This run uses the IHP SG13G2 PDK with a modified .lib file. The gates' delay, capacitance and power values were changed, so the results differ from those of the original IHP SG13G2. The other PDK files (.lef, .gds, wire RC) are unchanged.

## src/rtl/regfile_read_stage.sv

```systemverilog
// ============================================================================
// regfile_read_stage
//
// Operand-read stage between decode and execute. It is the read side of a
// register file whose storage is written on the falling clock edge. The
// stage drives the file read addresses, samples operands on the rising edge
// into a one-entry output buffer, and keeps a busy-bit scoreboard of
// destination registers whose writeback has not yet arrived. Issue stalls
// until every source/destination hazard is resolved by a writeback.
//
// Ports
//   clk              clock; all state updates on the rising edge
//   reset            synchronous, active-low reset
//   in_valid         decoded instruction present
//   in_ready         stage accepts the instruction this cycle
//   in_rs1, in_rs2   source register indices
//   in_rd            destination register index
//   in_rd_we         instruction writes in_rd
//   rf_rs1_addr,
//   rf_rs2_addr      register-file read addresses (follow in_rs1/in_rs2)
//   rf_rs1_data,
//   rf_rs2_data      combinational register-file read data
//   wb_valid         writeback this cycle (file write lands on the negedge)
//   wb_addr          writeback register index
//   flush            squash the held output entry
//   out_valid        operands held for execute
//   out_ready        execute consumes the held entry
//   out_rs1_data,
//   out_rs2_data     sampled operands
//   out_rd           held destination index
//   out_rd_we        held destination write enable
//   stall_count      saturating count of hazard-stall cycles
// ============================================================================
module regfile_read_stage #(
    parameter int DATA_WIDTH      = 32,
    parameter int ADDR_WIDTH      = 5,
    parameter int NUM_REGS        = 32,
    parameter int STALL_CNT_WIDTH = 16
) (
    input  logic                       clk,
    input  logic                       reset,

    input  logic                       in_valid,
    output logic                       in_ready,
    input  logic [ADDR_WIDTH-1:0]      in_rs1,
    input  logic [ADDR_WIDTH-1:0]      in_rs2,
    input  logic [ADDR_WIDTH-1:0]      in_rd,
    input  logic                       in_rd_we,

    output logic [ADDR_WIDTH-1:0]      rf_rs1_addr,
    output logic [ADDR_WIDTH-1:0]      rf_rs2_addr,
    input  logic [DATA_WIDTH-1:0]      rf_rs1_data,
    input  logic [DATA_WIDTH-1:0]      rf_rs2_data,

    input  logic                       wb_valid,
    input  logic [ADDR_WIDTH-1:0]      wb_addr,

    input  logic                       flush,

    output logic                       out_valid,
    input  logic                       out_ready,
    output logic [DATA_WIDTH-1:0]      out_rs1_data,
    output logic [DATA_WIDTH-1:0]      out_rs2_data,
    output logic [ADDR_WIDTH-1:0]      out_rd,
    output logic                       out_rd_we,

    output logic [STALL_CNT_WIDTH-1:0] stall_count
);

    typedef enum logic {
        EMPTY = 1'b0,
        FULL  = 1'b1
    } state_t;

    state_t                state;
    logic [NUM_REGS-1:0]   busy;
    logic [NUM_REGS-1:0]   busy_next;
    logic [NUM_REGS-1:0]   wb_hit;
    logic [NUM_REGS-1:0]   eff_busy;

    logic                  hazard;
    logic                  accept;
    logic                  set_rd;
    logic                  squash;
    logic                  stall_inc;
    logic                  stall_sat;

    // The file is addressed straight from decode; no registering here.
    assign rf_rs1_addr = in_rs1;
    assign rf_rs2_addr = in_rs2;

    assign out_valid = (state == FULL);

    // One-hot decode of this cycle's writeback.
    always_comb begin
        wb_hit = '0;
        if (wb_valid) begin
            wb_hit[wb_addr] = 1'b1;
        end
    end

    // A writeback landing this cycle is written on the negedge, so the new
    // value is already on rf_*_data at the next posedge: no bypass needed,
    // the busy bit is simply treated as clear.
    assign eff_busy = busy & ~wb_hit;

    // The destination term blocks WAW so that at most one write per register
    // is outstanding and a single busy bit suffices.
    assign hazard = eff_busy[in_rs1]
                  | eff_busy[in_rs2]
                  | (in_rd_we & eff_busy[in_rd]);

    // reset gates in_ready so nothing is accepted during a reset cycle.
    assign in_ready = reset && !flush && !hazard && (!out_valid || out_ready);
    assign accept   = in_valid && in_ready;

    // Writes to x0 are dropped, so they never mark anything busy.
    assign set_rd   = accept && in_rd_we && (in_rd != '0);

    // Flushing an empty stage has nothing to squash.
    assign squash   = flush && out_valid;

    assign stall_inc = in_valid && hazard && !flush;
    assign stall_sat = &stall_count;

    // Scoreboard next-state. Later assignments override earlier ones, which
    // gives the required priority: a new set beats a same-cycle clear.
    // NOTE: always_comb uses blocking '=' and assigns a default first so the
    // block is purely combinational and no latch is inferred.
    always_comb begin
        busy_next = busy;
        if (wb_valid) begin
            busy_next[wb_addr] = 1'b0;
        end
        // The squashed instruction's write will never arrive; release it.
        if (squash && out_rd_we) begin
            busy_next[out_rd] = 1'b0;
        end
        if (set_rd) begin
            busy_next[in_rd] = 1'b1;
        end
        busy_next[0] = 1'b0;
    end

    // NOTE: sequential state uses non-blocking '<=' so every flop samples the
    // pre-edge values regardless of statement order.
    always_ff @(posedge clk) begin
        if (!reset) begin
            // NOTE: the scoreboard and output buffer are ordinary flops, not
            // RAM, so they are cleared here; an entry held across reset is
            // discarded and any later writeback clears an already-clear bit.
            state        <= EMPTY;
            busy         <= '0;
            out_rs1_data <= '0;
            out_rs2_data <= '0;
            out_rd       <= '0;
            out_rd_we    <= 1'b0;
            stall_count  <= '0;
        end else begin
            busy <= busy_next;

            if (stall_inc && !stall_sat) begin
                stall_count <= stall_count + STALL_CNT_WIDTH'(1);
            end

            // Data registers load only on accept; a flush leaves stale data
            // behind, which is harmless because out_valid drops.
            if (accept) begin
                out_rs1_data <= (in_rs1 == '0) ? '0 : rf_rs1_data;
                out_rs2_data <= (in_rs2 == '0) ? '0 : rf_rs2_data;
                out_rd       <= in_rd;
                out_rd_we    <= in_rd_we && (in_rd != '0);
            end

            case (state)
                EMPTY: begin
                    if (accept) begin
                        state <= FULL;
                    end
                end
                FULL: begin
                    // Accept while FULL already implies out_ready.
                    if (flush) begin
                        state <= EMPTY;
                    end else if (accept) begin
                        state <= FULL;
                    end else if (out_ready) begin
                        state <= EMPTY;
                    end
                end
                default: state <= EMPTY;
            endcase
        end
    end

endmodule

```

## config.mk

```make
export PLATFORM = ihp-sg13g2
export DESIGN_NAME = regfile_read_stage
export DESIGN_NICKNAME = d
export VERILOG_FILES = /design/src/rtl/regfile_read_stage.sv
export SDC_FILE = /design/constraint.sdc
export NUM_CORES = 1
export LEC_CHECK = 0
export BUFFER_PORTS_ARGS = -buffer_cell sg13g2_buf_2
export CAP_MARGIN = 0
export CORE_MARGIN = 20
export CORE_UTILIZATION = 35
export DETAILED_ROUTE_END_ITERATION = 8
export LIB_FILES = /design/modified/sg13g2_stdcell_typ_1p20V_25C.lib
export SLEW_MARGIN = 20
export SYNTH_ARGS = -nofsm -noshare
export SYNTH_HDL_FRONTEND = slang
export SYNTH_SLANG_ARGS = --single-unit
```

## constraint.sdc

```tcl
create_clock -name clk -period 5.9 [get_ports clk]
set_input_delay 0.295 -clock clk [delete_from_list [all_inputs] [get_ports clk]]
set_output_delay 0.295 -clock clk [all_outputs]
set_load 0.005 [all_outputs]
```

## ihp-sg13g2_excerpts/config.mk

```make
# Excerpt of ihp-sg13g2/config.mk
# The design's config.mk overrides what is set with ?=.
export DONT_USE_CELLS += \
sg13g2_lgcp_1 \
sg13g2_sighold \
sg13g2_slgcp_1 \
sg13g2_dfrbp_2
export IO_PLACER_V ?= Metal2
export IO_PLACER_H ?= Metal3
export CORE_MARGIN ?= 17.5
export PLACE_DENSITY ?= 0.65
export MIN_ROUTING_LAYER    ?= Metal2
export MAX_ROUTING_LAYER    ?= Metal5
```

## ihp-sg13g2_excerpts/tech.lef

```lef
# Excerpt of ihp-sg13g2/lef/sg13g2_tech.lef
LAYER Metal2
  TYPE ROUTING ;
  DIRECTION VERTICAL ;
  PITCH 0.48 ;
  WIDTH 0.20 ;
END Metal2
LAYER Metal3
  TYPE ROUTING ;
  DIRECTION HORIZONTAL ;
  PITCH 0.42 ;
  WIDTH 0.20 ;
END Metal3
LAYER Metal4
  TYPE ROUTING ;
  DIRECTION VERTICAL ;
  PITCH 0.48 ;
  WIDTH 0.20 ;
END Metal4
LAYER Metal5
  TYPE ROUTING ;
  DIRECTION HORIZONTAL ;
  PITCH 0.42 ;
  WIDTH 0.20 ;
END Metal5
# Excerpt of ihp-sg13g2/lef/sg13g2_stdcell.lef
SITE CoreSite
  CLASS CORE ;
  SIZE 0.48 BY 3.78 ;
END CoreSite
```

## ihp-sg13g2_excerpts/setRC.tcl

```tcl
# Excerpt of ihp-sg13g2/setRC.tcl
# kohm/um and pF/um, for estimates until the routed wires are extracted.
set_layer_rc -layer Metal2 -resistance 2.53519E-03 -capacitance 1.69121E-04
set_layer_rc -layer Metal3 -resistance 1.54329E-03 -capacitance 1.82832E-04
set_layer_rc -layer Metal4 -resistance 6.31424E-04 -capacitance 1.66454E-04
set_layer_rc -layer Metal5 -resistance 6.84051E-04 -capacitance 8.57431E-05
set_wire_rc -signal -resistance 2.07259E-03 -capacitance 1.73072E-04
set_wire_rc -clock -resistance 2.48603E-03 -capacitance 1.44812E-04
```

## ihp-sg13g2_excerpts/modified/cells.lib

```liberty
/* Modified .lib (not the original IHP SG13G2 values) */
/* Excerpt of the modified library that the flow read. It holds, for a selection of cell families,
   the type with the most instances after synthesis of run 1. Some cells of the worst setup path
   after synthesis of run 1 are included. Delay tables are given for some arcs of that path, cut to
   the rows and columns near its slews and loads. Where several tables fit an arc's edges, the
   slowest sets its delay; tables that set no delay on this path are left out. Further tables are
   examples, with their first few index points only. Everything else is left out. */
/* /design/modified/sg13g2_stdcell_typ_1p20V_25C.lib (modified) */
library (sg13g2_stdcell_typ_1p20V_25C) {
  delay_model : table_lookup;
  capacitive_load_unit (1,pf);
  leakage_power_unit : "1pW";
  time_unit : "1ns";
  voltage_unit : "1V";
  input_threshold_pct_fall : 50;
  input_threshold_pct_rise : 50;
  nom_voltage : 1.2;
  output_threshold_pct_fall : 50;
  output_threshold_pct_rise : 50;
  slew_lower_threshold_pct_fall : 20;
  slew_lower_threshold_pct_rise : 20;
  slew_upper_threshold_pct_fall : 80;
  slew_upper_threshold_pct_rise : 80;
  power_lut_template (POWER_7x7ds1) {
    variable_1 : input_transition_time;
    variable_2 : total_output_net_capacitance;
  }
  lu_table_template (TIMING_DELAY_7x7ds1) {
    variable_1 : input_net_transition;
    variable_2 : total_output_net_capacitance;
  }
  power_lut_template (passive_POWER_7x1ds1) {
    variable_1 : input_transition_time;
  }
  cell (sg13g2_a21oi_1) {
    area : 9.072;
    cell_leakage_power : 75.5548;
    pin (Y) {
      direction : "output";
      function : "!((A1*A2)+B1)";
    }
    pin (A1) {
      direction : "input";
      capacitance : 0.00397837;
      rise_capacitance : 0.00394141;
      fall_capacitance : 0.00401533;
    }
    pin (A2) {
      direction : "input";
      capacitance : 0.00402533;
      rise_capacitance : 0.00408648;
      fall_capacitance : 0.00396417;
    }
    pin (B1) {
      direction : "input";
      capacitance : 0.00379934;
      rise_capacitance : 0.00389242;
      fall_capacitance : 0.00370628;
    }
  }
  cell (sg13g2_a221oi_1) {
    area : 14.5152;
    pin (Y) {
      direction : "output";
      function : "!((A1*A2)+(B1*B2)+C1)";
      timing () {
        related_pin : "A2";
        timing_sense : negative_unate;
        timing_type : combinational;
        when : "(A1 * B1 * !B2 * !C1)";
        cell_rise (TIMING_DELAY_7x7ds1) {
          index_1 ("0.0966, 0.174");
          index_2 ("0.001, 0.0234");
          values ( \
            "0.138466, 0.325317", \
            "0.157588, 0.347096" \
          );
        }
      }
    }
    pin (A1) {
      direction : "input";
      capacitance : 0.00391585;
      rise_capacitance : 0.00388245;
      fall_capacitance : 0.00394924;
    }
    pin (A2) {
      direction : "input";
      capacitance : 0.00396326;
      rise_capacitance : 0.004027;
      fall_capacitance : 0.00389953;
    }
    pin (B1) {
      direction : "input";
      capacitance : 0.00386038;
      rise_capacitance : 0.0038494;
      fall_capacitance : 0.00387136;
    }
    pin (B2) {
      direction : "input";
      capacitance : 0.00398718;
      rise_capacitance : 0.00407253;
      fall_capacitance : 0.00390184;
    }
    pin (C1) {
      direction : "input";
      capacitance : 0.00376979;
      rise_capacitance : 0.00387205;
      fall_capacitance : 0.00366753;
    }
  }
  cell (sg13g2_and2_1) {
    area : 9.072;
    cell_leakage_power : 185.774;
    pin (X) {
      direction : "output";
      function : "(A*B)";
      internal_power () {
        related_pin : "B";
        rise_power (POWER_7x7ds1) {
          index_1 ("0.0186, 0.0966, 0.174");
          index_2 ("0.001, 0.0234");
          values ( \
            "0.00492669, 0.00518044", \
            "0.00477126, 0.00499841", \
            "0.00474294, 0.00493229" \
          );
        }
      }
    }
    pin (A) {
      direction : "input";
      capacitance : 0.00239001;
      rise_capacitance : 0.00239171;
      fall_capacitance : 0.0023883;
    }
    pin (B) {
      direction : "input";
      capacitance : 0.00238395;
      rise_capacitance : 0.00243413;
      fall_capacitance : 0.00233378;
    }
  }
  cell (sg13g2_and4_1) {
    area : 14.5152;
    pin (X) {
      direction : "output";
      function : "(A*B*C*D)";
      timing () {
        related_pin : "D";
        timing_sense : positive_unate;
        timing_type : combinational;
        cell_rise (TIMING_DELAY_7x7ds1) {
          index_1 ("0.0186, 0.0966");
          index_2 ("0.001, 0.0234");
          values ( \
            "0.195537, 0.311521", \
            "0.234667, 0.351187" \
          );
        }
      }
    }
    pin (A) {
      direction : "input";
      capacitance : 0.00222758;
      rise_capacitance : 0.00221502;
      fall_capacitance : 0.00224015;
    }
    pin (B) {
      direction : "input";
      capacitance : 0.00234604;
      rise_capacitance : 0.00237844;
      fall_capacitance : 0.00231363;
    }
    pin (C) {
      direction : "input";
      capacitance : 0.00234172;
      rise_capacitance : 0.00238287;
      fall_capacitance : 0.00230057;
    }
    pin (D) {
      direction : "input";
      capacitance : 0.0023492;
      rise_capacitance : 0.00239923;
      fall_capacitance : 0.00229916;
    }
  }
  cell (sg13g2_buf_1) {
    area : 7.2576;
    cell_leakage_power : 71.7061;
    pin (X) {
      direction : "output";
      function : "A";
      timing () {
        related_pin : "A";
        timing_sense : positive_unate;
        timing_type : combinational;
        cell_rise (TIMING_DELAY_7x7ds1) {
          index_1 ("0.0186, 0.0966");
          index_2 ("0.001, 0.0234, 0.039, 0.0648");
          values ( \
            "0.0487069, 0.113009, 0.155713, 0.226203", \
            "0.0813148, 0.146243, 0.189017, 0.259396" \
          );
        }
      }
    }
    pin (A) {
      direction : "input";
      capacitance : 0.00319138;
      rise_capacitance : 0.00323275;
      fall_capacitance : 0.00315001;
    }
  }
  cell (sg13g2_dfrbpq_1) {
    area : 48.9888;
    cell_leakage_power : 520.726;
    pin (Q) {
      direction : "output";
      function : "IQ";
      timing () {
        related_pin : "CLK";
        timing_sense : non_unate;
        timing_type : rising_edge;
        cell_rise (TIMING_DELAY_7x7ds1) {
          index_1 ("0.0186, 0.0966");
          index_2 ("0.001, 0.0234, 0.039");
          values ( \
            "0.12036, 0.170598, 0.203951", \
            "0.14929, 0.199971, 0.233413" \
          );
        }
      }
    }
    pin (CLK) {
      direction : "input";
      capacitance : 0.00268659;
      rise_capacitance : 0.00288027;
      fall_capacitance : 0.00246063;
      internal_power () {
        rise_power (passive_POWER_7x1ds1) {
          index_1 ("0.0186, 0.0966, 0.174");
          values ( \
            "0.0058548, 0.00565007, 0.00566406" \
          );
        }
      }
    }
    pin (D) {
      direction : "input";
      capacitance : 0.00137703;
      rise_capacitance : 0.00136724;
      fall_capacitance : 0.00138683;
    }
    pin (RESET_B) {
      direction : "input";
      capacitance : 0.00493406;
      rise_capacitance : 0.00494369;
      fall_capacitance : 0.00492603;
    }
    ff (IQ,IQN) {
      clear : "RESET_B'";
      clocked_on : "CLK";
      next_state : "D";
    }
  }
  cell (sg13g2_inv_1) {
    area : 5.4432;
    cell_leakage_power : 78.124;
    pin (Y) {
      direction : "output";
      function : "!(A)";
      timing () {
        related_pin : "A";
        timing_sense : negative_unate;
        timing_type : combinational;
        cell_rise (TIMING_DELAY_7x7ds1) {
          index_1 ("0.0186, 0.0966");
          index_2 ("0.001, 0.0234, 0.039");
          values ( \
            "0.0203591, 0.0840479, 0.126856", \
            "0.0394351, 0.126105, 0.170619" \
          );
        }
      }
    }
    pin (A) {
      direction : "input";
      capacitance : 0.0031542;
      rise_capacitance : 0.00321112;
      fall_capacitance : 0.00309728;
    }
  }
  cell (sg13g2_mux2_1) {
    area : 18.144;
    cell_leakage_power : 221.705;
    pin (X) {
      direction : "output";
      function : "(!S*A0)+(S*A1)";
      timing () {
        related_pin : "A0";
        timing_sense : positive_unate;
        timing_type : combinational;
        cell_rise (TIMING_DELAY_7x7ds1) {
          index_1 ("0.0186, 0.0966, 0.174");
          index_2 ("0.001, 0.0234, 0.039");
          values ( \
            "0.0660981, 0.125182, 0.16232", \
            "0.0958103, 0.155173, 0.192392", \
            "0.116029, 0.176139, 0.213477" \
          );
        }
      }
    }
    pin (A0) {
      direction : "input";
      capacitance : 0.00261372;
      rise_capacitance : 0.00265363;
      fall_capacitance : 0.0025738;
    }
    pin (A1) {
      direction : "input";
      capacitance : 0.00271153;
      rise_capacitance : 0.00275129;
      fall_capacitance : 0.00267178;
    }
    pin (S) {
      direction : "input";
      capacitance : 0.00474729;
      rise_capacitance : 0.00479079;
      fall_capacitance : 0.00470379;
    }
  }
  cell (sg13g2_nand2_1) {
    area : 7.2576;
    cell_leakage_power : 93.4324;
    pin (Y) {
      direction : "output";
      function : "!(A*B)";
    }
    pin (A) {
      direction : "input";
      capacitance : 0.00415574;
      rise_capacitance : 0.0042158;
      fall_capacitance : 0.00409568;
    }
    pin (B) {
      direction : "input";
      capacitance : 0.00428849;
      rise_capacitance : 0.00445828;
      fall_capacitance : 0.00411869;
    }
  }
  cell (sg13g2_nand4_1) {
    area : 10.8864;
    pin (Y) {
      direction : "output";
      function : "!(A*B*C*D)";
      timing () {
        related_pin : "A";
        timing_sense : negative_unate;
        timing_type : combinational;
        cell_fall (TIMING_DELAY_7x7ds1) {
          index_1 ("0.0966, 0.174");
          index_2 ("0.001, 0.0234, 0.039");
          values ( \
            "0.0857823, 0.277586, 0.404239", \
            "0.104754, 0.311827, 0.439277" \
          );
        }
      }
      timing () {
        related_pin : "B";
        timing_sense : negative_unate;
        timing_type : combinational;
        cell_fall (TIMING_DELAY_7x7ds1) {
          index_1 ("0.0186, 0.0966");
          index_2 ("0.001, 0.0234, 0.039");
          values ( \
            "0.0733599, 0.256674, 0.382678", \
            "0.100018, 0.289662, 0.416284" \
          );
        }
      }
    }
    pin (A) {
      direction : "input";
      capacitance : 0.00413428;
      rise_capacitance : 0.00417956;
      fall_capacitance : 0.004089;
    }
    pin (B) {
      direction : "input";
      capacitance : 0.00433489;
      rise_capacitance : 0.00447405;
      fall_capacitance : 0.00419571;
    }
    pin (C) {
      direction : "input";
      capacitance : 0.00436186;
      rise_capacitance : 0.00451932;
      fall_capacitance : 0.0042044;
    }
    pin (D) {
      direction : "input";
      capacitance : 0.00431905;
      rise_capacitance : 0.00449463;
      fall_capacitance : 0.00414348;
    }
  }
  cell (sg13g2_nor3_1) {
    area : 9.072;
    cell_leakage_power : 83.674;
    pin (Y) {
      direction : "output";
      function : "!(A+B+C)";
    }
    pin (A) {
      direction : "input";
      capacitance : 0.00358307;
      rise_capacitance : 0.00353445;
      fall_capacitance : 0.00363167;
    }
    pin (B) {
      direction : "input";
      capacitance : 0.00359649;
      rise_capacitance : 0.00358505;
      fall_capacitance : 0.00360794;
    }
    pin (C) {
      direction : "input";
      capacitance : 0.00344952;
      rise_capacitance : 0.00354165;
      fall_capacitance : 0.00335739;
    }
  }
  cell (sg13g2_nor4_2) {
    area : 21.7728;
    pin (Y) {
      direction : "output";
      function : "!(A+B+C+D)";
      timing () {
        related_pin : "B";
        timing_sense : negative_unate;
        timing_type : combinational;
        cell_rise (TIMING_DELAY_7x7ds1) {
          index_1 ("0.0966, 0.174, 0.3294");
          index_2 ("0.001, 0.0468");
          values ( \
            "0.148902, 0.460936", \
            "0.167561, 0.48493", \
            "0.19327, 0.53043" \
          );
        }
      }
    }
    pin (A) {
      direction : "input";
      capacitance : 0.00685307;
      rise_capacitance : 0.0067739;
      fall_capacitance : 0.00693223;
    }
    pin (B) {
      direction : "input";
      capacitance : 0.00680342;
      rise_capacitance : 0.00678277;
      fall_capacitance : 0.00682405;
    }
    pin (C) {
      direction : "input";
      capacitance : 0.00674975;
      rise_capacitance : 0.00678318;
      fall_capacitance : 0.00671632;
    }
    pin (D) {
      direction : "input";
      capacitance : 0.00658542;
      rise_capacitance : 0.00680523;
      fall_capacitance : 0.00636562;
    }
  }
  cell (sg13g2_o21ai_1) {
    area : 9.072;
    cell_leakage_power : 153.234;
    pin (Y) {
      direction : "output";
      function : "!((A1+A2)*B1)";
      timing () {
        related_pin : "A1";
        timing_sense : negative_unate;
        timing_type : combinational;
        cell_rise (TIMING_DELAY_7x7ds1) {
          index_1 ("0.0186, 0.0966");
          index_2 ("0.001, 0.0234, 0.039");
          values ( \
            "0.0641678, 0.214682, 0.317745", \
            "0.0915344, 0.245791, 0.349125" \
          );
        }
      }
      internal_power () {
        related_pin : "B1";
        rise_power (POWER_7x7ds1) {
          index_1 ("0.0186, 0.0966, 0.174");
          index_2 ("0.001, 0.0234");
          values ( \
            "0.00144996, 0.00188966", \
            "0.00131865, 0.00168758", \
            "0.0014456, 0.00156373" \
          );
        }
      }
    }
    pin (A1) {
      direction : "input";
      capacitance : 0.00431558;
      rise_capacitance : 0.00443415;
      fall_capacitance : 0.00419702;
    }
    pin (A2) {
      direction : "input";
      capacitance : 0.00427597;
      rise_capacitance : 0.00451525;
      fall_capacitance : 0.00403668;
    }
    pin (B1) {
      direction : "input";
      capacitance : 0.00410833;
      rise_capacitance : 0.00422351;
      fall_capacitance : 0.00399314;
    }
  }
  cell (sg13g2_or3_1) {
    area : 12.7008;
    cell_leakage_power : 165.815;
    pin (X) {
      direction : "output";
      function : "(A+B+C)";
      timing () {
        related_pin : "A";
        timing_sense : positive_unate;
        timing_type : combinational;
        cell_rise (TIMING_DELAY_7x7ds1) {
          index_1 ("0.0186, 0.0966");
          index_2 ("0.001, 0.0234, 0.039");
          values ( \
            "0.0632653, 0.129553, 0.172389", \
            "0.103333, 0.170007, 0.212804" \
          );
        }
      }
    }
    pin (A) {
      direction : "input";
      capacitance : 0.00350221;
      rise_capacitance : 0.00351649;
      fall_capacitance : 0.00348794;
    }
    pin (B) {
      direction : "input";
      capacitance : 0.0034123;
      rise_capacitance : 0.00346191;
      fall_capacitance : 0.00336269;
    }
    pin (C) {
      direction : "input";
      capacitance : 0.00324416;
      rise_capacitance : 0.00337418;
      fall_capacitance : 0.00311415;
    }
  }
  cell (sg13g2_tiehi) {
    area : 7.2576;
    cell_leakage_power : 41.8076;
    pin (L_HI) {
      direction : "output";
      function : "1";
    }
  }
}
```

# results with the modified .lib
# == Word level (Yosys, flattened, before mapping) ==
# Index checks and enable logic that the tools add are counted.
# totals
ff_bits,119
inputBits,91
out_inout_bits,98
word_cells,75
# op_classes
n_addsub,1
order_cmp,8
n_mux,23
n_bitwise,11
reduce_logical,24
# ops
cell,count
two-way mux 32 bit,6
bitwise AND 32 bit,3
NOT 32 bit,3
OR 32 bit,1
"< comparator 5 x 6 -> 1 bit, second input constant",5
"adder 16 x 1 -> 16 bit, second input constant",1
AND reduction 16 bit,1
binary-select mux 1 bit (select 5 bit),3
demux 1 bit (select 5 bit),3
"greater-or-equal comparator 5 x 1 -> 1 bit, second input constant",3
logical AND 1 bit,15
zero test 5 bit,2
two-way mux 1 bit,10
nonzero test 5 bit,1
zero test 1 bit,4
OR 1 bit,2
case mux 1 bit (2 select lines),1
bitwise AND 1 bit,1
logical OR 1 bit,1
NOT 1 bit,1

# == Longest topological paths before layout ==
# Gate-level depths: netlist of run 1.
# logic_depth
word_depth,18
mapped_depth,14
ltp_nobuf,9

# == Least setup slack after synthesis of run 1 ==
# OpenSTA, ideal clock, no wires.
# synth_timing
path_kind,input port to output port
startpoint,in wb_addr[1]
endpoint,out in_ready
t_arrival_ps,1999
t_required_ps,5605
path_slack_ps,3606
stages,12
n_path_buf,4
path_cell_list,buf_8 and4_1 buf_1 a21oi_1 nand3_1 nand4_1 nor4_2 nand4_1 a221oi_1 buf_2 buf_1 and2_1
# synth_via
elab_chain_len,14
elab_cells_between_ends,20
classes_between,order compare (2); mux (9); bitwise (5); reduce/logical (4)
# synth_rtl
item,line_no,rtl
from (decl),56,"input logic [ADDR_WIDTH-1:0] wb_addr,"
< comparator 5 x 6 -> 1 bit (implied by the code) / greater-or-equal comparator 5 x 1 -> 1 bit (equally long branches),98,wb_hit[wb_addr] = 1'b1;
logical AND 1 bit (implied by the code),98,
two-way mux 1 bit (implied by the code),98,
demux 1 bit (select 5 bit) *,98,
two-way mux 32 bit *,97,if (wb_valid) begin
NOT 32 bit *,105,assign eff_busy = busy & ~wb_hit;
bitwise AND 32 bit *,105,
"binary-select mux 1 bit (select 5 bit), on equally long branches","109, 110, 111",
"two-way mux 1 bit, on equally long branches","109, 110, 111",
OR 1 bit / bitwise AND 1 bit (equally long branches),"110, 111",
OR 1 bit *,111,| (in_rd_we & eff_busy[in_rd]);
zero test 1 bit *,114,assign in_ready = reset && !flush && !hazard && (!out_valid || out_ready);
logical AND 1 bit * (2 in series),114,
to (decl),44,"output logic in_ready,"
# Every way passes the cells marked *; elsewhere a longest branch is shown, timed or not. The select of a mux whose other input is x is not followed.

# == Worst setup path after layout of run 1 ==
# layout_timing
startpoint,in wb_valid
endpoint,reg out_rs1_data[31]
# layout_via
elab_chain_len,11
elab_cells_between_ends,16
classes_between,mux (7); bitwise (5); reduce/logical (4)
# layout_rtl
item,line_no,rtl
from (decl),55,"input logic wb_valid,"
two-way mux 32 bit *,97,
NOT 32 bit *,105,
bitwise AND 32 bit *,105,
"binary-select mux 1 bit (select 5 bit), on equally long branches","109, 110, 111",
"two-way mux 1 bit, on equally long branches","109, 110, 111",
OR 1 bit / bitwise AND 1 bit (equally long branches),"110, 111",
OR 1 bit *,111,
zero test 1 bit *,114,
logical AND 1 bit * (2 in series),114,
logical AND 1 bit *,115,assign accept = in_valid && in_ready;
to (signal assigned),169,out_rs1_data <= (in_rs1 == '0) ? '0 : rf_rs1_data;
to (decl),62,"output logic [DATA_WIDTH-1:0] out_rs1_data,"
# Marks and branches as above.
# A chain may end at the register's enable or synchronous reset.

# == Cells and area after synthesis of run 1, for the excerpt's cell types ==
# synth_cells_by_type
cell,count,total_area_um2
o21ai_1,184,1669.2
dfrbpq_1,118,5780.7
nand2_1,118,856.4
and2_1,95,861.8
nand4_1,88,958.0
buf_1,82,595.1
a21oi_1,36,326.6
inv_1,21,114.3
nor3_1,19,172.4
or3_1,13,165.1
a221oi_1,8,116.1
mux2_1,5,90.7
and4_1,5,72.6
nor4_2,1,21.8
tiehi,1,7.3
types not in the excerpt (15),167,1732.3
all cells,961,13540.5

# == Cell delays on the worst setup path before layout of run 1 ==
# OpenSTA, ideal clock, no wires.
# synth_launch
path_kind,input port to output port
port_arrival_ns,0.2950
# synth_arcs
cell,pins,edge_in_out,in_slew_ns,fanout,load_cap_pF,cell_delay_ns,out_arrival_ns
buf_8,A to X,rise to rise,0.0000,8,0.0373,0.0598,0.3548
and4_1,D to X,rise to rise,0.0305,1,0.0032,0.2131,0.5679
buf_1,A to X,rise to rise,0.0555,4,0.0162,0.1079,0.6758
a21oi_1,A1 to Y,rise to fall,0.0742,4,0.0158,0.1197,0.7955
nand3_1,A to Y,fall to rise,0.1061,1,0.0045,0.0660,0.8615
nand4_1,B to Y,rise to fall,0.0513,1,0.0068,0.1329,0.9944
nor4_2,B to Y,fall to rise,0.1187,1,0.0042,0.1760,1.1703
nand4_1,A to Y,rise to fall,0.1219,2,0.0076,0.1495,1.3198
a221oi_1,A2 to Y,fall to rise,0.1354,1,0.0038,0.1712,1.4910
buf_2,A to X,rise to rise,0.1116,7,0.0253,0.1335,1.6245
buf_1,A to X,rise to rise,0.0634,10,0.0423,0.1840,1.8085
and2_1,B to X,rise to rise,0.1766,1,0.0050,0.1904,1.9989
# synth_capture
t_arrival_ns,1.9989
t_required_ns,5.6050
path_slack_ns,3.6061

# results with the modified .lib
==> metrics.md, run 1 <==
| Metric | Value |
|---|---|
| Areal power density over the cells | 101 nW/um2 |
| Final std cell area, no fill | 17300 um2 |
| Number of fill cells | 2348 |
| Commonest register cell after synthesis | sg13g2_dfrbpq_1 |
| Max-capacitance violation count | 0 |
| Clock buffer depth | 3 |
| Leak Pwr | 1030 nW |
| Critical setup path kind | input pin to register |
| Required time of the critical path | 6.20 ns |
| GRT Total Usage | 8.94% |
| TritonCTS Buffers | 49 |
| Count of routing violations after the opening detailed-route iteration | 523 |
| Post-layout util | 45.8% |
| Hold Path Class | input pin to register |
| Cell repeated most along the worst path | sg13g2_buf_1 |
| Sink count of the clock tree | 118 |
| Sequential fraction of the synthesis area | 42.7% |
| Overflow after GRT | 0 |
| Diode insertion count for antenna repair | 0 |
| Placement row count | 51 |
| Upper clock frequency limit | 0.308 GHz |
| CTS resizes | 0 |
| Crit path cell chain | buf_2, nor2b_2, buf_1, buf_1, nand3_1, nand4_1, nand4_1, nor4_2, nand4_1, a221oi_1, nand3_1, buf_1, buf_1, buf_1, buf_1, o21ai_1 |
| Area of the mapped netlist | 13500 um2 |
| Final routed wire length divided by cell count | 29.2 um |
| H-Tree Depth | 5 |
| Cell types occupying the most area after synthesis | sg13g2_dfrbpq_1 43%, sg13g2_o21ai_1 12%, sg13g2_nand4_1 7.1%, sg13g2_and2_1 6.4%, sg13g2_nand2_1 6.3% |
| Detailed-routing wirelength on Metal2 | 18700 um |
| Well-tap cell count | 0 |
| Max-fanout violation count | 1 |
| Width of the chip | 237 um |
| Most frequent cell after synthesis | sg13g2_o21ai_1 |
| Number of global-route vias before repair | 8145 |
| Clock root cell | sg13g2_buf_8 |
| Clock latency on the worst-skew pair | 0.41 ns |
| Transition time at the pin with the least slew margin | 0.927 ns |
| Clock tree skew after final layout | 0.00664 ns |
| Placed wire-length estimate after detailed placement | 30500 um |
| Number of DRC violations after detailed routing | 0 |
| Cell types with the highest counts after synthesis | 184 x sg13g2_o21ai_1, 118 x sg13g2_dfrbpq_1, 118 x sg13g2_nand2_1, 95 x sg13g2_and2_1, 88 x sg13g2_nand4_1 |
| Data arrival at the endpoint of the critical path | 3.55 ns |
| Worst ir drop on vdd | 2.05 mV |
| Number of nets in the layout | 1390 |
| Routed Metal4 length | 1940 um |
| Slowest stage delay, CP | 0.50 ns |
| R2R setup slack | 3.20 ns |
| Metal3 WL post-DR | 17500 um |
| Minimum setup slack in the final design | 2.65 ns |
| Antenna violations before repair | 0 |
| Outcome | finished with violations |
| Violated checks | max-fanout violations |
| Routed vias | 8087 |
| Layout cell share with drive strength beyond 1 | 18.6% |
| Clock-pin slew of the registers on the worst-case setup and hold paths | 0.02 ns |
| Placed cells | 1248 |
| Final count of hold timing violations | 0 |
| Leading area contributor after synthesis | sg13g2_dfrbpq_1 |
| RSZ-0062 raised after global routing | false |
| Endpoint kind of the worst setup timing path | register |
| Non-filler cells, final | 1307 |
| Initial core utilization | 35.8% |
| GPL Wtd Cong | 0.570 |
| Area inside the core boundary | 37800 um2 |
| CTS tree | built |
| Count of port buffers added during placement | 188 |
| Wire length of the first global-routing pass | 57400 um |
| Die height | 237 um |
| Number of hold buffers added after cts | 0 |
| Length of the first detailed-routing pass in iterations | 4 |
| Pin count of the biggest net entering global routing | 17 |
| Synthesized flop and latch total | 118 |
| Worst-path maximum fanout | 8 |
| Floorplan die area | 56000 um2 |
| Final wirelength | 38200 um |
| Avg Inst Size Synth | 14.1 um2 |
| Number of pins exceeding their max-slew limit in the final report | 0 |
| Critical-path top delay cell | sg13g2_nand3_1 |
| Nature of the critical path startpoint | input pin |
| Endpoints failing setup | 0 |
| Total power consumption of the routed design | 1.76 mW |
| Pre-CTS setup slack | 2.26 ns |
| Hold Slack | 0.0485 ns |
| Number of distinct library cell variants in the gate-level netlist after synthesis | 30 |
| Warnings, synthesis | 1 |
| Relative slew slack | 63.0% |
| Per-cell via count in the routed design | 6.19 |
| Instance area at placement | 15800 um2 |
| Area growth syn-to-layout | 28.0% |
| Post-CTS Setup Repair Bufs | 0 |
| Boundary pin count | 189 |
| Antenna-violating nets left | 0 |
| Number of instances in the synthesized netlist | 961 |
| Total Neg Setup Slack | 0 ns |
| Top-area cell type share of the netlist area | 42.7% |
| Tcrit/Tclk final | 55.0% |
| Shortest period the worst path allows | 3.25 ns |
-- cells by family (layout without fill, tap and decap cells) --
| family | count (synthesis) | count (layout) | share of synthesized area, % |
|---|---|---|---|
| AO/OA/AOI/OAI | 240 | 240 | 16.6 |
| buffers and inverters | 126 | 355 | 7.88 |
| flip-flops | 118 | 118 | 42.7 |
| multiplexers | 6 | 6 | 0.951 |
| other | 1 | 118 | 0.0536 |
| AND/OR/NAND/NOR | 470 | 470 | 31.9 |
-- power breakdown --
part | internal (mW) | switching [mW] | total (mW)
Combinational | 0.0378 | 0.112 | 0.150
Clock | 0.640 | 0.380 | 1.02
Sequential | 0.582 | 0.00535 | 0.588
-- cell usage in the layout (no fill, tap or decap), drive strengths merged --
cell type,n
nand2b,7
nand3b,5
nand3,73
tiehi,118
nand4,88
and4,5
nor2,21
a21oi,36
a221oi,8
dfrbpq,118
a22oi,11
o21ai,184
or2,1
and2,95
nor2b,19
buf,324
or3,13
a21o,1
nor3,19
nor4,1
and3,5
mux2,5
inv,31
nand2,118
mux4,1
-- final cells by class --
cell class,instances,area (um2),share of cell area (%)
Clock buffer,49,1500,8.68
Clock inverter,10,54.4,0.314
Inverter,21,114,0.659
Multi-Input combinational cell,716,6690,38.6
Sequential cell,118,5780,33.4
Tie cell,118,856,4.94
Timing Repair Buffer,275,2340,13.5
-- critical path: cells and delay by family --
kind,cells,cell delay [ns]
and+or+nand+nor,7,1.63
buffers and inverters,7,1.23
AOI/OAI and AO/OA,2,0.42
-- state kept, by name (all words and copies together) (netlist names) --
register,flops
out_rd,5
out_rs2_data,32
out_valid,1
out_rs1_data,32
stall_count,16
out_rd_we,1
busy,31
-- per-layer routing --
metal	up-vias	share of wire (%)	global-route usage (%)
Metal1	4057	-	-
Metal5	-	0.084	0
Metal3	322	46	14.7
Metal2	3704	49	21.5
Metal4	4	5.1	0.298
-- final timing paths --
path / depth (start not counted) / startpoint / endpoint
min: 3 / rf_rs1_data[0] / out_rs1_data[0]
max reg2reg: 12 / busy[5] / out_rs1_data[31]
min reg2reg: 2 / busy[10] / busy[10]
max: 16 / wb_valid / out_rs1_data[31]
Power figures use the tool's default switching activity.
==> run 2, diff against run 1 <==
clock period = 2.7 ns   (was 5.9 ns; I/O delays follow)
# results with the modified .lib
==> run 2 against run 1 <==
Compared with the run above:
- the run still ends with max-fanout violations unresolved
- final area increased by 8.6%
- cell count increased by 8.2%
- largest power group unchanged
- critical path type is now input pin to output port
- via count increased by 6.7%
==> metrics.md, run 2 (same netlist as run 1, synthesis figures left out) <==
| Metric | Value |
|---|---|
| Minimum setup slack in the final design | 0.132 ns |
| Outcome | finished with violations |
| Areal power density over the cells | 209 nW/um2 |
| Transition time at the pin with the least slew margin | 0.586 ns |
| Worst ir drop on vdd | 4.20 mV |
| Post-CTS Setup Repair Bufs | 0 |
| Data arrival at the endpoint of the critical path | 2.43 ns |
| Cells on worst reg2reg path | 10 |
| Final count of hold timing violations | 0 |
| Worst hold endpoint | busy[4] |
| Clock root cell | sg13g2_buf_8 |
| Pre-CTS setup slack | 0.0846 ns |
| Count of routing violations after the opening detailed-route iteration | 523 |
| Clock-pin slew of the registers on the worst-case setup and hold paths | 0.02 ns |
| RSZ-0062 raised after global routing | false |
| Crit path cell chain | dlygate4sd3_1, buf_2, and2_1, nand4_1, nand4_1, nor4_2, nand4_1, a221oi_1, buf_2, and2_1, buf_2 |
| Leak Pwr | 980 nW |
| Area growth syn-to-layout | 39.1% |
| Final routed wire length divided by cell count | 28.8 um |
| Antenna violations before repair | 0 |
| Length of the first detailed-routing pass in iterations | 4 |
| Number of global-route vias before repair | 8638 |
| Area inside the core boundary | 37800 um2 |
| Wire length of the first global-routing pass | 61500 um |
| Crit Reg-Reg Endpoint | stall_count[1] |
| Commonest cells after routing, fill and taps aside | 198 x sg13g2_buf_2, 184 x sg13g2_o21ai_1, 118 x sg13g2_nand2_1, 118 x sg13g2_dfrbpq_1, 118 x sg13g2_tiehi |
| Start of the worst register-to-register path | stall_count[1] |
| Layout cell share with drive strength beyond 1 | 18.4% |
| Pin count of the biggest net entering global routing | 17 |
| Total Neg Setup Slack | 0 ns |
| Worst-path maximum fanout | 8 |
| Count of port buffers added during placement | 188 |
| CTS tree | built |
| Biggest regs | out_rs1_data x32, out_rs2_data x32, busy x31 |
| Critical setup path kind | input pin to output port |
| Die height | 237 um |
| Commonest non-fill, non-tap cell in the layout | sg13g2_buf_2 |
| Well-tap cell count | 0 |
| Width of the chip | 237 um |
| Antenna-violating nets left | 0 |
| Endpoints failing setup | 0 |
| Floorplan die area | 56000 um2 |
| Number of DRC violations after detailed routing | 0 |
| Tcrit/Tclk final | 95.1% |
| Boundary pin count | 189 |
| Slowest stage delay, CP | 0.37 ns |
| GRT Total Usage | 9.63% |
| Upper clock frequency limit | 0.389 GHz |
| Sink count of the clock tree | 118 |
| Relative slew slack | 76.6% |
| Diode insertion count for antenna repair | 0 |
| R2R setup slack | 0.41 ns |
| Endpoint kind of the worst setup timing path | output port |
| Per-cell via count in the routed design | 6.10 |
| Hold Path Class | input pin to register |
| Overflow after GRT | 0 |
| Launch instance of the worst min-delay path | in_rd[2] |
| Sum of buffers and inverters on the critical path | 4 |
| Worst hold stages | 3 |
| Routed vias | 8625 |
| Max-fanout violation count | 1 |
| Clock buffer depth | 3 |
| Number of nets in the layout | 1497 |
| TritonCTS Buffers | 49 |
| Number of pins exceeding their max-slew limit in the final report | 0 |
| Critical-path top delay cell | sg13g2_dlygate4sd3_1 |
| Max-capacitance violation count | 0 |
| Placement row count | 51 |
| Violated checks | max-fanout violations |
| Nature of the critical path startpoint | input pin |
| GPL Wtd Cong | 0.559 |
| Initial core utilization | 35.8% |
| Required time of the critical path | 2.57 ns |
| Placed wire-length estimate after detailed placement | 30700 um |
| Clock latency on the worst-skew pair | 0.42 ns |
| Clock tree skew after final layout | 0.0156 ns |
| CTS resizes | 0 |
| Cell type group with the largest total delay on the critical path | simple AND/OR/NAND/NOR gates |
| Final wirelength | 40700 um |
| H-Tree Depth | 5 |
| Shortest period the worst path allows | 2.57 ns |
## run 2: cell count changes in the layout (fill, tap and decap cells not counted), sizes merged
| cell | change |
|---|---|
| buf | +36 |
| dlygate4sd3 | +71 |
## run 2: power by group
part	internal, mW	switching [mW]
clock	1.40	0.843
combinational	0.131	0.268
sequential	1.27	0.0113
total	2.80	1.12
## run 2: final cells by class
| cell class | count | area [um2] |
|---|---|---|
| Timing Repair Buffer | 382 | 3840 |
| Sequential cell | 118 | 5780 |
| Inverter | 21 | 114 |
| Clock buffer | 49 | 1500 |
| Fill cell | 2264 | 19000 |
| Multi-Input combinational cell | 716 | 6690 |
| Tie cell | 118 | 856 |
| Clock inverter | 10 | 54.4 |
## run 2: what timing repair did
action	in CTS	in global routing
hold endpoints to repair	70	0
endpoints found under the setup margin	0	0
hold buffers	71	0
## run 2: worst max path at each step
stage / endpoint / from / depth (start not counted) / slack, ns
after global placement: stall_count[7] / wb_valid / 14 / 0.15
final: in_ready / in_rd[1] / 11 / 0.13
after global routing: in_ready / in_rd[1] / 11 / 0.02
after CTS: in_ready / in_rd[3] / 12 / 0.16
after floorplan: stall_count[2] / stall_count[1] / 12 / 0.66
after detailed placement: stall_count[7] / wb_addr[2] / 14 / 0.08
## run 2: metrics by stage
stage          cell area [um2]  util [%]  std cells  total power [mW]  hold WS [ns]
3_3_place_gp             16100      42.6       1284              1.63         0.259
4_1_cts                  18800      49.8       1414              3.95        0.0151
2_1_floorplan            14400         -       1078              1.49         0.212
3_5_place_dp             16100      42.6       1284              1.63         0.264
5_1_grt                  18800      49.8       1414              4.10        0.0262
6_report                 18800      49.8       1414              3.93        0.0535
## run 2: worst min-delay path, stage by stage
cell and delay [ns]:
sg13g2_buf_2 0.10, sg13g2_nand2_1 0.12, sg13g2_o21ai_1 0.08
## run 2: layer usage
metal	GRT usage [%]	up-vias	wire length, um
Metal1	-	4269	-
Metal2	23.6	3966	19800
Metal3	15.6	362	18600
Metal4	0.157	28	2140
Metal5	0.0562	-	220
==> run 3, diff against run 2 <==
CORE_MARGIN = 18   (was 20)
# results with the modified .lib
==> run 3 against run 2 <==
Compared with the run above:
- the run still ends with max-fanout violations unresolved
- clock-buffer cell count unchanged
- sequential power about the same
- non-clock buffer count is 10 higher
- via count up 0.48%
- register-to-register slack got worse by 0.14 ns
- setup slack got worse by 0.013 ns
- combinational power grew 2%
- final area rose by 0.63%
- critical endpoint unchanged
- largest cell class unchanged
- highest routed layer unchanged
==> metrics.md, run 3 (same netlist as run 1, synthesis figures left out) <==
| Metric | Value |
|---|---|
| Outcome | finished with violations |
| Violated checks | max-fanout violations |
| Startpoint of the most critical setup path | in_rd[4] |
| Max-fanout violation count | 1 |
| Sink count of the clock tree | 118 |
| Max-capacitance violation count | 0 |
| Cell repeated most along the worst path | sg13g2_nand4_1 |
| Number of pins exceeding their max-slew limit in the final report | 0 |
| Data arrival at the endpoint of the critical path | 2.45 ns |
| CTS tree | built |
| Die height | 233 um |
| Clock tree skew after final layout | 0.00823 ns |
| Boundary pin count | 189 |
| Metal3 WL post-DR | 18900 um |
| Per-cell via count in the routed design | 6.09 |
| Biggest regs | out_rs1_data x32, out_rs2_data x32, busy x31 |
| Required time of the critical path | 2.57 ns |
| Transition time at the pin with the least slew margin | 0.921 ns |
| Endpoint kind of the worst setup timing path | output port |
| Endpoints failing setup | 0 |
| Total power consumption of the routed design | 3.94 mW |
| GRT Total Usage | 9.69% |
| Final wirelength | 40900 um |
| Slowest stage delay, CP | 0.36 ns |
| Hold Path Class | input pin to register |
| Worst hold endpoint | out_rd[1] |
| Number of global-route vias before repair | 8611 |
| GPL Wtd Cong | 0.552 |
| Worst ir drop on vdd | 5.91 mV |
| Well-tap cell count | 0 |
| Initial core utilization | 35.8% |
| Upper clock frequency limit | 0.387 GHz |
| Wire length of the first global-routing pass | 60800 um |
| H-Tree Depth | 5 |
| Placement row count | 51 |
| Length of the first detailed-routing pass in iterations | 4 |
| Clock root cell | sg13g2_buf_8 |
| Launch instance of the worst min-delay path | in_rd[1] |
| Area inside the core boundary | 37800 um2 |
| Area growth syn-to-layout | 39.9% |
| Worst hold stages | 3 |
| Number of nets in the layout | 1507 |
| Tcrit/Tclk final | 95.6% |
| Cells on worst reg2reg path | 9 |
| Placed wire-length estimate after detailed placement | 30900 um |
| Leak Pwr | 978 nW |
| Commonest cells after routing, fill and taps aside | 190 x sg13g2_buf_2, 184 x sg13g2_o21ai_1, 120 x sg13g2_buf_1 |
| Clock buffer depth | 3 |
| Start of the worst register-to-register path | stall_count[1] |
| Clock latency on the worst-skew pair | 0.42 ns |
| Routed Metal4 length | 2440 um |
| FF/Latch Area | 5780 um2 |
| Floorplan die area | 54100 um2 |
| R2R setup slack | 0.27 ns |
| Antenna violations before repair | 0 |
| Shortest period the worst path allows | 2.58 ns |
| Layout cell share with drive strength beyond 1 | 18.8% |
| Post-layout util | 50.1% |
| Final count of hold timing violations | 0 |
| Pin count of the biggest net entering global routing | 17 |
| Width of the chip | 233 um |
| Critical-path top delay cell | sg13g2_dlygate4sd3_1 |
| Overflow after GRT | 0 |
| Commonest non-fill, non-tap cell in the layout | sg13g2_buf_2 |
| Count of port buffers added during placement | 188 |
| Worst-path maximum fanout | 8 |
| Crit Reg-Reg Endpoint | stall_count[4] |
| TritonCTS Buffers | 49 |
| Total Neg Setup Slack | 0 ns |
| Number of fill cells | 2239 |
| Diode insertion count for antenna repair | 0 |
| Hold Slack | 0.0351 ns |
| Count of routing violations after the opening detailed-route iteration | 478 |
| Areal power density over the cells | 208 nW/um2 |
| Clock-pin slew of the registers on the worst-case setup and hold paths | 0.02 ns |
| Critical setup path kind | input pin to output port |
| Crit path cell chain | dlygate4sd3_1, buf_4, nor2_1, and2_2, nand4_1, nand4_1, nor4_2, nand4_1, a221oi_1, buf_1, buf_2, and2_1, buf_2 |
| Routed vias | 8666 |
| Final routed wire length divided by cell count | 28.7 um |
| Multi-input gate area in the final layout | 6720 um2 |
| Detailed-routing wirelength on Metal2 | 19500 um |
| Nature of the critical path startpoint | input pin |
| Antenna-violating nets left | 0 |
| Relative slew slack | 63.3% |
| Number of DRC violations after detailed routing | 0 |
[run 3: changes by cell type in the layout (fill, tap and decap cells not counted), moves of 3 or more]
cell	before	now
sg13g2_buf_4	6	11
sg13g2_buf_2	198	190
sg13g2_and2_1	95	90
sg13g2_nor2b_2	3	6
sg13g2_nor2b_1	16	13
sg13g2_and2_2	0	5
sg13g2_buf_1	106	120
[run 3: how the worst max path moves through the flow]
| stage | endpoint |
|---|---|
| final | in_ready |
| after global routing | out_valid |
| after CTS | out_valid |
| after detailed placement | stall_count[15] |
| after global placement | out_rs2_data[7] |
| after floorplan | stall_count[2] |
[run 3: what timing repair did]
action / in CTS / in global routing
setup buffers: 0 / 11
endpoints found under the setup margin: 0 / 2
gates resized for setup: 0 / 17
endpoints found under the hold margin: 69 / 0
hold buffers: 70 / 0
[run 3: final cells by class]
type	instances	share of cell area, %
clock buffer	49	7.94
tie	118	4.52
multi-input combinational	716	35.4
clock inverter	10	0.287
sequential	118	30.5
timing repair buffer	392	20.7
inverter	21	0.613
[run 3: metrics by stage]
| step | area [um2] | cells | worst slack (ns) |
|---|---|---|---|
| finish | 18900 | 1424 | 0.119 |
| global route | 18900 | 1424 | -0.0242 |
| CTS | 18800 | 1413 | 0.0170 |
| detailed placement | 16100 | 1284 | 0.0954 |
| global placement | 16100 | 1284 | 0.110 |
| floorplan | 14400 | 1078 | 0.663 |
[run 3: power breakdown]
part           switching, mW  total (mW)  internal, mW
Combinational          0.272       0.407         0.135
Clock                  0.849        2.25          1.40
Sequential            0.0111        1.28          1.27
[run 3: metal layers]
layer / share of wire (%) / track usage [%]
Metal3: 46 / 16.1
Metal5: 0.29 / 0.0127
Metal4: 6.0 / 0.539
Metal2: 48 / 22.8
[run 3: critical path, delay by kind of cell]
family	cells	cell delay [ns]
AO/OA/AOI/OAI	1	0.29
AND/OR/NAND/NOR	7	1.16
buffers and inverters	5	0.85
